`config.mk`:
```
export PLATFORM = asap7
export DESIGN_NAME = pulse_video_gen_flat
export DESIGN_NICKNAME = d
export VERILOG_FILES = /design/src/rtl/pulse_video_gen_pkg.sv /design/src/rtl/pulse_video_gen_if.sv /design/src/rtl/pulse_video_gen_desc_buf.sv /design/src/rtl/pulse_video_gen.sv /design/src/flat_wrapper.sv
export SDC_FILE = /design/constraint.sdc
export NUM_CORES = 1
export LEC_CHECK = 0
export BUFFER_PORTS_ARGS = -buffer_cell BUFx2_ASAP7_75t_R
export CAP_MARGIN = 40
export CORE_MARGIN = 1.5
export CORE_UTILIZATION = 55
export CORNER = TC
export DETAILED_ROUTE_END_ITERATION = 6
export PLACE_DENSITY = 0.86
export SLEW_MARGIN = 20
export SYNTH_ARGS = -nofsm -noshare
export SYNTH_HDL_FRONTEND = slang
export SYNTH_SLANG_ARGS = --single-unit
```
`constraint.sdc`:
```
# times in ps, capacitances in fF
create_clock -name clock -period 523 [get_ports clock]
set_clock_uncertainty 5 [all_clocks]
set_input_delay 26.15 -clock clock [delete_from_list [all_inputs] [get_ports clock]]
set_output_delay 26.15 -clock clock [all_outputs]
set_load 10 [all_outputs]
```
`src/rtl/pulse_video_gen_pkg.sv`:
```
// Shared definitions for the pulse video generator: FSM state encoding,
// default widths and the field layout of the packed descriptor word.
package pulse_video_gen_pkg;

    localparam int DEFAULT_VIDEO_SIZE = 10;
    localparam int DEFAULT_CNT_W      = 32;

    typedef enum logic [1:0] {
        ST_IDLE  = 2'd0,
        ST_PULSE = 2'd1,
        ST_GAP   = 2'd2
    } state_t;

    // Packed descriptor word is {pri, pa, pw}, pw in the least significant bits.
    function automatic int desc_width(int video_size, int cnt_w);
        return 2 * cnt_w + video_size;
    endfunction

    function automatic int pa_lsb(int cnt_w);
        return cnt_w;
    endfunction

    function automatic int pri_lsb(int video_size, int cnt_w);
        return cnt_w + video_size;
    endfunction

endpackage

```
`src/rtl/pulse_video_gen_if.sv`:
```
// Descriptor valid/ready channel into the pulse video generator.
interface pulse_video_gen_if #(
    parameter int VIDEO_SIZE = pulse_video_gen_pkg::DEFAULT_VIDEO_SIZE,
    parameter int CNT_W      = pulse_video_gen_pkg::DEFAULT_CNT_W
);
    logic                  desc_valid;
    logic                  desc_ready;
    logic [CNT_W-1:0]      desc_pw;
    logic [VIDEO_SIZE-1:0] desc_pa;
    logic [CNT_W-1:0]      desc_pri;

    modport master (output desc_valid, desc_pw, desc_pa, desc_pri, input desc_ready);
    modport slave  (input desc_valid, desc_pw, desc_pa, desc_pri, output desc_ready);
endinterface

```
`src/rtl/pulse_video_gen_desc_buf.sv`:
```
// One-entry holding register: accepts a word when empty, releases it on pop.
module pulse_video_gen_desc_buf #(
    parameter int W = 74
) (
    input  logic         clock,
    input  logic         reset_n,
    input  logic         enable,
    input  logic         in_valid,
    output logic         in_ready,
    input  logic [W-1:0] in_data,
    input  logic         pop,
    output logic         full,
    output logic [W-1:0] data
);
    logic         full_reg;
    logic [W-1:0] data_reg;

    // Ready only when empty, so an accept and a pop can never coincide.
    always_ff @(posedge clock or negedge reset_n) begin
        if (!reset_n) begin
            full_reg <= 1'b0;
            data_reg <= '0;
        end else if (enable) begin
            if (in_valid && !full_reg) begin
                full_reg <= 1'b1;
                data_reg <= in_data;
            end else if (pop) begin
                full_reg <= 1'b0;
            end
        end
    end

    assign in_ready = !full_reg;
    assign full     = full_reg;
    assign data     = data_reg;
endmodule

```
`src/rtl/pulse_video_gen.sv`:
```
// Turns pulse descriptors (width, amplitude, PRI) into a sampled video stream
// with the time of arrival and pulse count of the most recent pulse.
module pulse_video_gen
    import pulse_video_gen_pkg::*;
#(
    parameter int VIDEO_SIZE = DEFAULT_VIDEO_SIZE,
    parameter int CNT_W      = DEFAULT_CNT_W
) (
    input  logic                  clock,
    input  logic                  reset_n,
    input  logic                  enable,
    pulse_video_gen_if.slave      desc,
    input  logic [VIDEO_SIZE-1:0] baseline,
    output logic [VIDEO_SIZE-1:0] video,
    output logic                  pulse_active,
    output logic [CNT_W-1:0]      toa,
    output logic [CNT_W-1:0]      pc
);
    localparam int DESC_W  = desc_width(VIDEO_SIZE, CNT_W);
    localparam int PA_LSB  = pa_lsb(CNT_W);
    localparam int PRI_LSB = pri_lsb(VIDEO_SIZE, CNT_W);

    logic                  hold_full;
    logic                  pop;
    logic [DESC_W-1:0]     hold_data;
    logic [CNT_W-1:0]      hold_pw;
    logic [VIDEO_SIZE-1:0] hold_pa;
    logic [CNT_W-1:0]      hold_pri;
    logic [CNT_W-1:0]      pri_load;

    state_t                state_reg,  state_next;
    logic [CNT_W-1:0]      time_reg,   time_next;
    logic [CNT_W-1:0]      pw_cnt_reg, pw_cnt_next;
    logic [CNT_W-1:0]      pri_cnt_reg, pri_cnt_next;
    logic [VIDEO_SIZE-1:0] video_reg,  video_next;
    logic                  active_reg, active_next;
    logic [CNT_W-1:0]      toa_reg,    toa_next;
    logic [CNT_W-1:0]      pc_reg,     pc_next;
    logic                  start;

    pulse_video_gen_desc_buf #(.W(DESC_W)) u_desc_buf (
        .clock    (clock),
        .reset_n  (reset_n),
        .enable   (enable),
        .in_valid (desc.desc_valid),
        .in_ready (desc.desc_ready),
        .in_data  ({desc.desc_pri, desc.desc_pa, desc.desc_pw}),
        .pop      (pop),
        .full     (hold_full),
        .data     (hold_data)
    );

    assign hold_pw  = hold_data[0 +: CNT_W];
    assign hold_pa  = hold_data[PA_LSB +: VIDEO_SIZE];
    assign hold_pri = hold_data[PRI_LSB +: CNT_W];

    // max(pri, pw+1) - 1 rewritten as max(pri-1, pw): same value, and pw+1 can
    // no longer overflow CNT_W bits.
    assign pri_load = (hold_pri > hold_pw) ? (hold_pri - CNT_W'(1)) : hold_pw;

    always_comb begin
        state_next   = state_reg;
        time_next    = time_reg;
        pw_cnt_next  = pw_cnt_reg;
        pri_cnt_next = pri_cnt_reg;
        video_next   = video_reg;
        active_next  = active_reg;
        toa_next     = toa_reg;
        pc_next      = pc_reg;
        start        = 1'b0;
        pop          = 1'b0;

        if (enable) begin
            time_next = time_reg + CNT_W'(1);
            case (state_reg)
                ST_IDLE: begin
                    video_next = baseline;
                    start      = hold_full;
                end
                ST_PULSE: begin
                    pri_cnt_next = pri_cnt_reg - CNT_W'(1);
                    if (pw_cnt_reg == '0) begin
                        video_next  = baseline;
                        active_next = 1'b0;
                        state_next  = ST_GAP;
                    end else begin
                        pw_cnt_next = pw_cnt_reg - CNT_W'(1);
                    end
                end
                ST_GAP: begin
                    video_next = baseline;
                    if (pri_cnt_reg == '0) begin
                        start = hold_full;
                        if (!hold_full) begin
                            state_next = ST_IDLE;
                        end
                    end else begin
                        pri_cnt_next = pri_cnt_reg - CNT_W'(1);
                    end
                end
                default: state_next = ST_IDLE;
            endcase

            if (start) begin
                pop          = 1'b1;
                pri_cnt_next = pri_load;
                // A zero-width descriptor only spends its PRI as baseline.
                if (hold_pw == '0) begin
                    state_next  = ST_GAP;
                    video_next  = baseline;
                    active_next = 1'b0;
                end else begin
                    state_next  = ST_PULSE;
                    video_next  = hold_pa;
                    active_next = 1'b1;
                    toa_next    = time_reg;
                    pc_next     = pc_reg + CNT_W'(1);
                    pw_cnt_next = hold_pw - CNT_W'(1);
                end
            end
        end
    end

    always_ff @(posedge clock or negedge reset_n) begin
        if (!reset_n) begin
            state_reg   <= ST_IDLE;
            time_reg    <= '0;
            pw_cnt_reg  <= '0;
            pri_cnt_reg <= '0;
            video_reg   <= '0;
            active_reg  <= 1'b0;
            toa_reg     <= '0;
            pc_reg      <= '0;
        end else begin
            state_reg   <= state_next;
            time_reg    <= time_next;
            pw_cnt_reg  <= pw_cnt_next;
            pri_cnt_reg <= pri_cnt_next;
            video_reg   <= video_next;
            active_reg  <= active_next;
            toa_reg     <= toa_next;
            pc_reg      <= pc_next;
        end
    end

    assign video        = video_reg;
    assign pulse_active = active_reg;
    assign toa          = toa_reg;
    assign pc           = pc_reg;
endmodule

```
`src/flat_wrapper.sv`:
```
// flat-port wrapper written by rule: the top's interface ports become plain ports
module pulse_video_gen_flat import pulse_video_gen_pkg::*;
#(
    parameter int VIDEO_SIZE = DEFAULT_VIDEO_SIZE,
    parameter int CNT_W      = DEFAULT_CNT_W
)
  (clock, reset_n, enable, baseline, video, pulse_active, toa, pc, desc_desc_valid, desc_desc_pw, desc_desc_pa, desc_desc_pri, desc_desc_ready);
  pulse_video_gen_if #(.VIDEO_SIZE(VIDEO_SIZE), .CNT_W(CNT_W)) desc_i ();
  input  logic clock;
  input  logic reset_n;
  input  logic enable;
  input  logic [VIDEO_SIZE-1:0] baseline;
  output logic [VIDEO_SIZE-1:0] video;
  output logic pulse_active;
  output logic [CNT_W-1:0] toa;
  output logic [CNT_W-1:0] pc;
  input wire logic [$bits(desc_i.desc_valid)-1:0] desc_desc_valid;
  input wire logic [$bits(desc_i.desc_pw)-1:0] desc_desc_pw;
  input wire logic [$bits(desc_i.desc_pa)-1:0] desc_desc_pa;
  input wire logic [$bits(desc_i.desc_pri)-1:0] desc_desc_pri;
  output wire logic [$bits(desc_i.desc_ready)-1:0] desc_desc_ready;
  assign desc_i.desc_valid = desc_desc_valid;
  assign desc_i.desc_pw = desc_desc_pw;
  assign desc_i.desc_pa = desc_desc_pa;
  assign desc_i.desc_pri = desc_desc_pri;
  assign desc_desc_ready = desc_i.desc_ready;
  pulse_video_gen #(.VIDEO_SIZE(VIDEO_SIZE), .CNT_W(CNT_W)) u_core (.clock(clock), .reset_n(reset_n), .enable(enable), .desc(desc_i), .baseline(baseline), .video(video), .pulse_active(pulse_active), .toa(toa), .pc(pc));
endmodule
```
==> impl_metrics.tcl, run 1 <==
set metrics [dict create \
    num_antenna_cells 0 \
    powerDensity_nw_per_um2 9230 \
    finish.utilization_pct 70.4 \
    grtUsageTotal_pct 12.5 \
    area_growth_pct 27.0 \
    fin_setup_tns_ps 0 \
    busiest_layer "M2" \
    drive_gt1_share_pct 41.2 \
    route.m3.wl_um 3010 \
    vias 19096 \
    yosys.cell_types.count 39 \
    status "finished clean" \
    initial_utilization_pct 55.4 \
    cts.root.buffer_cell "BUFx4" \
    cpLargestDelayFamily "simple AND/OR/NAND/NOR gates" \
    io_pins 164 \
    end_kind "flop" \
    cts_tree "done" \
    syn-cell-area_um2 229 \
    h-tree-depth 1 \
    worstPathRequired_ps 601 \
    maxSlewViolCount 0 \
    gp_congestion 0.604 \
    grt.overflow.total 0 \
    worst_slack_ps 14.0 \
    grt_max_degree 100 \
    worst_pin_slew_ps 197 \
    crit_path_max_fanout 21 \
    wire_per_inst_um 2.28 \
    cts_buffer_depth 3 \
    holdWs_ps 0.622 \
    grt_pass1_wl_um 9170 \
    drcViolationCount 0 \
    m4_usage_pct 2.96 \
    p_leak_uw 0.221 \
    async_reset_ff_share_pct 100 \
    fin_crit_sh_pct 97.3 \
    fmax_mhz 1960 \
    ir_worst_vdd_mv 5.39 \
    num_rows 75 \
    cp.arrival_ps 587 \
    maxSlewHeadroom_pct 38.4 \
    m3_usage_pct 26.7 \
    port_buffers 163 \
    drtAntennaViolNets 0 \
    syn_area_per_cell_um2 0.142 \
    power_uw 2680 \
    worstSetupPathType "flop to flop" \
    ys_seq_elements 248 \
    drt_iter0_markers 525 \
    synth-seq-area-share_pct 41.1 \
    critPathMaxStageDelay_ps 79 \
    yosys_warnings 1 \
    finalWirelength_um 5860 \
    hold_violations 0 \
    numCtsBuffers 30 \
    route.m4.wl_um 804 \
    dr.pass1.iters 4 \
    seq_area_um2 94.0 \
    dp_slack_ps 48.3 \
    nFillCells 1793 \
    setup_violations 0 \
    multiInputGateArea_um2 118 \
    cp_common_cell "AND5x1" \
    vias_per_cell 7.44 \
    path_cells "AND5x1 > AND5x1 > AND4x1 > AND5x1 > OR2x4 > NAND2x1 > BUFx2 > OA211x2 > BUFx2 > AOI21x1" \
    m2_usage_pct 28.2 \
    clk_pin_slew_worst_paths_ps 19 \
    fp.dieH_um 23.4 \
    wl_m2_um 1830 \
    synthFlopType "DFFASRHQNx1" \
    postCtsSetupBuffers 0 \
    cts_sinks 248 \
    startpoint_type "flop" \
    hold_class "primary input to asynchronous set/reset pin" \
    grt_pass1_vias 17407 \
    maxCapViolCount 0 \
    min_period_ps 509 \
    dpl.hpwl_um 3670 \
    crit_slowest_cell "DFFASRHQNx1" \
    largest_reg_flops 74 \
    rsz0062_at_grt "no" \
    nNetsFinal 2483 \
    crit_buf_inv 2 \
    die_w_um 23.4 \
    syn_inst 1611 \
    dieArea_um2 547 \
    clock_latency_ps 110 \
    coreArea_um2 412 \
]
==> through the flow <==
| stage | instance area, um^2 | cells |
|---|---|---|
| 2_1_floorplan | 239 | 1858 |
| 3_3_place_gp | 251 | 2096 |
| 3_5_place_dp | 251 | 2096 |
| 4_1_cts | 290 | 2561 |
| 5_1_grt | 290 | 2567 |
| 6_report | 290 | 2567 |
==> final cells by class <==
class	instances	share of cell area, %
repair buffers	630	16.3
flip-flops and latches	248	32.4
multi-input cells	1080	40.8
well taps	150	1.51
clock buffers	50	2.73
clock inverters	4	0.196
tie cells	248	3.74
inverters	157	2.37
==> path summary, 6_finish.rpt <==
kind                                            from  depth (start not counted)  slack (ps)                         end
hold reg to reg                  u_core.time_reg[31]                          1          52         u_core.time_reg[31]
hold / removal                               reset_n                          6         0.6               u_core.pc[21]
min in group clock                 desc_desc_pri[14]                          6           4  u_core.u_desc_buf.data[56]
max in group asynchronous                    reset_n                          7         418       u_core.pri_cnt_reg[4]
setup / recovery           u_core.u_desc_buf.data[4]                         10          14             u_core.video[9]
setup reg to reg           u_core.u_desc_buf.data[4]                         10          14             u_core.video[9]
==> report_power, final <==
part	total (uW)	internal [uW]	switching (uW)
clock network	502	291	212
registers	841	657	183
logic	1340	706	632
==> synthesized netlist by cell type, types with 4 or more instances <==
cell type,instances,area share (%)
DFFASRHQNx1,248,41
AO21x1,157,6.0
INVx1,157,3.0
BUFx2,120,3.8
AND3x1,108,4.1
NOR2x1,103,3.9
XNOR2x2,96,6.7
AOI21x1,78,4.0
AND2x2,75,2.9
AND4x1,48,2.1
OA21x2,44,2.0
OR3x1,43,1.6
XOR2x2,43,3.0
NAND2x1,39,1.5
OAI21x1,35,1.8
AO221x1,33,2.1
AND5x1,24,1.2
OR4x1,24,1.1
AO22x1,19,1.1
OR2x2,19,0.73
OA211x2,16,0.82
AO32x1,14,0.71
OAI22x1,14,0.89
AOI22x1,10,0.64
OR5x1,9,0.46
OA31x2,5,0.48
AO31x2,4,0.41
AOI211x1,4,0.31
BUFx3,4,0.15
NAND3x1,4,0.28
OA22x2,4,0.26
==> layout by cell type, fill, tap and decap left out, drive strengths merged, types with 16 or more instances in the layout <==
cell       instances
NAND2             39
OAI21             35
NOR2             103
XOR2              43
TIEHI            248
AO21             157
BUF              680
AO22              19
AND5              24
OR2               19
INV              160
OA21              44
XNOR2             97
AND3             108
OR3               43
AOI21             78
DFFASRHQN        248
AO221             33
OR4               24
AND2              75
OA211             16
AND4              48
==> timing repair <==
item,in CTS,in global routing
hold endpoints to repair,221,6
endpoints found under the setup margin,0,9
hold buffers,411,6
==> metal layers <==
metal  part of all wire [%]  up-vias
M3                       51     1690
M6                        0        0
M7                        0        -
M2                       31    10295
M5                      3.7        0
M1                        -     6912
M4                       14      199
==> worst reg2reg max path: cells and delay by family (launching register included) <==
family / cells / stage delay [ps]
DFF: 1 / 79
AOI/OAI and AO/OA: 2 / 47
and+or+nand+nor: 6 / 308
buffers and inverters: 2 / 42
==> cells by family after synthesis <==
logic type / Yosys count / synth area share [%]
buffers and inverters: 282 / 7.04
adders and majority gates: 2 / 0.115
AOI/OAI and AO/OA: 442 / 21.9
and+or+nand+nor: 496 / 20.0
DFF: 248 / 41.1
xor gates and xnor gates: 140 / 9.83
other: 1 / 0.0191
Note: power is estimated with default switching activity, not from simulation.
==> inputs of run 2 (changes only) <==
--- a/config.mk
+++ b/config.mk
@@ -7,12 +7,14 @@
 export LEC_CHECK = 0
 export BUFFER_PORTS_ARGS = -buffer_cell BUFx2_ASAP7_75t_R
 export CAP_MARGIN = 40
-export CORE_MARGIN = 1.5
+export CORE_MARGIN = 1
 export CORE_UTILIZATION = 55
 export CORNER = TC
 export DETAILED_ROUTE_END_ITERATION = 6
-export PLACE_DENSITY = 0.86
+export PLACE_DENSITY = 0.87
 export SLEW_MARGIN = 20
 export SYNTH_ARGS = -nofsm -noshare
 export SYNTH_HDL_FRONTEND = slang
+export SYNTH_HIERARCHICAL = 1
+export SYNTH_MINIMUM_KEEP_SIZE = 0
 export SYNTH_SLANG_ARGS = --single-unit
==> run 2 against run 1 <==
Compared with the run above:
- synthesized cell count decreased by 3.7%
- final area is 4.3% lower
- fmax shrank 0.50%
- via count decreased by 3.9%
- clock power is 2% higher
- wire length decreased by 6.8%
- critical path type unchanged
==> impl_metrics.tcl, run 2 <==
set metrics [dict create \
    drtAntennaViolNets 0 \
    hold_class "primary input to asynchronous set/reset pin" \
    clkPwrFrac_pct 15.8 \
    ir_worst_vdd_mv 4.10 \
    rsz0062_at_grt "no" \
    setup_violations 0 \
    synth_comb_area_leader "compound AO/OA/AOI/OAI gates" \
    fin_crit_sh_pct 97.8 \
    synth_top_area_share_pct 43.1 \
    crit_path_max_fanout 8 \
    worstSetupPathType "flop to flop" \
    grt_pass1_wl_um 8530 \
    clock_latency_ps 111 \
    maxSlewViolCount 0 \
    io_pins 164 \
    synthXorXnorAreaFrac_pct 8.16 \
    status "finished clean" \
    drt_iter0_markers 510 \
    wire_per_inst_um 2.19 \
    path_cells "INVx1 > OR5x1 > OR3x1 > OR3x1 > NOR3x1 > OR4x1 > OR5x1 > OR4x1 > NOR2x1 > XNOR2x2" \
    cts.root.buffer_cell "BUFx4" \
    hold_buffers 369 \
    num_rows 73 \
    vias_per_cell 7.37 \
    h-tree-depth 1 \
    cp.arrival_ps 594 \
    grt_pass1_vias 16726 \
    fin_setup_tns_ps 0 \
    dpl.hpwl_um 3280 \
    syn_inst 1551 \
    maxCapViolCount 0 \
    worstPathRequired_ps 605 \
    numCtsBuffers 30 \
    yosys_warnings 34 \
    yosys.area_share.adder_pct 0.361 \
    die_w_um 21.9 \
    crit_slowest_cell "OR5x1" \
    critPathMaxStageDelay_ps 70 \
    net-switching-power_uw 1290 \
    syn-cell-area_um2 218 \
    cts_buffer_depth 3 \
    fmax_mhz 1950 \
    port_buffers 163 \
    yosysMostFrequentCell "DFFASRHQNx1" \
    yosys.area.top_type "DFFASRHQNx1" \
    startpoint_type "flop" \
    clk_pin_slew_worst_paths_ps 18 \
    netSwitchingFraction_pct 39.5 \
    fp.dieH_um 21.9 \
    p_seq_share_pct 33.0 \
    hold_violations 0 \
    min_period_ps 512 \
    worst_pin_slew_ps 266 \
    coreArea_um2 392 \
    gp_congestion 0.593 \
    finalWirelength_um 5460 \
    r2r_slack_ps 11 \
    yosys.cell_types.count 39 \
    syn_area_per_cell_um2 0.141 \
    synth_area_leaders "DFFASRHQNx1, XNOR2x2, OA21x2" \
    drcViolationCount 0 \
    p_leak_uw 0.204 \
    async_reset_ff_share_pct 100 \
    largest_reg_flops 74 \
    area_growth_pct 27.3 \
    grtUsageTotal_pct 13.5 \
    ys_top_cells_by_count "DFFASRHQNx1, INVx1, AO21x1" \
    dieArea_um2 480 \
    grt.overflow.total 0 \
    maxSlewHeadroom_pct 17.0 \
    initial_utilization_pct 55.7 \
    yosys.area_share.simple_pct 20.2 \
    synth-seq-area-share_pct 43.1 \
    drive_gt1_share_pct 43.2 \
    final_common_cell "BUFx2" \
    vias 18355 \
    num_antenna_cells 0 \
    grt_max_degree 105 \
    final_cell_mix "BUFx2, DFFASRHQNx1, TIEHIx1" \
    ys_seq_elements 248 \
    powerDensity_nw_per_um2 11700 \
    nNetsFinal 2409 \
    internal_power_uw 1970 \
    pwr-share-comb_pct 51.2 \
    synthFlopType "DFFASRHQNx1" \
    end_kind "flop" \
    postCtsSetupBuffers 0 \
    finish.utilization_pct 70.9 \
    dr.pass1.iters 5 \
    synth-compound-area-share_pct 20.7 \
    cts_tree "done" \
    cts_sinks 248 \
]
run 2: through the flow:
stage,hold WS (ps),setup WS [ps],instance area [um^2],instances,power [uW]
2_1_floorplan,-0.0127,17.6,229,1797,2330
6_report,1.68,11.5,278,2490,3250
3_5_place_dp,46.1,22.7,242,2063,2550
3_3_place_gp,45.7,29.3,242,2062,2520
5_1_grt,0.379,0.842,278,2490,3330
4_1_cts,0.126,19.6,278,2487,3190
run 2: worst paths after layout:
kind / start / to / depth (start not counted)
setup / recovery: u_core/u_desc_buf/data[4] / u_core/pc[31] / 10
hold / removal: reset_n / u_core/u_desc_buf/data[37] / 6
setup reg to reg: u_core/u_desc_buf/data[4] / u_core/pc[31] / 10
hold reg to reg: u_core/pw_cnt_reg[18] / u_core/pw_cnt_reg[18] / 1
max in group asynchronous: reset_n / u_core/u_desc_buf/data[54] / 6
min in group clock: desc_desc_pri[18] / u_core/u_desc_buf/data[60] / 6
run 2: metal layers:
layer  track usage (%)  vias up  wire (um)  share of wire, %
M5                4.29        6        246               4.5
M2                29.6     9837       1600                29
M1                   -     6547          -                 -
M7                   0        -          0                 0
M3                29.1     1724       2860                52
M6                   0        0          6              0.11
M4                2.71      241        749                14
run 2: power groups by stage:
stage	clock [uW]	sequential (uW)	combinational, uW
final	514	1070	1670
after global routing	532	1090	1720
after CTS	510	1060	1610
after detailed placement	0	1070	1470
after global placement	0	1070	1450
after floorplan	0	1050	1280
run 2: cells by family after synthesis:
group | count (synthesis)
other | 2
AND/OR/NAND/NOR | 480
adder cells (fa/ha/maj) | 6
flip-flops | 248
buffers and inverters | 284
XOR/XNOR | 111
AO/OA/AOI/OAI | 420
run 2: critical path: cells and delay by family, from the launching register on:
family                 cells  cell delay [ps]
flip-flops                 1               67
XOR/XNOR                   1               25
buffers and inverters      1               36
AND/OR/NAND/NOR            8              353
run 2: area by class of cell:
type	count	area, um^2
clock buffers	52	8.21
clock inverters	3	0.496
fillers	1597	114
inverters	201	8.81
multi-input cells	1017	108
flip-flops and latches	248	94.0
well taps	146	4.26
tie cells	248	10.8
repair buffers	575	43.3
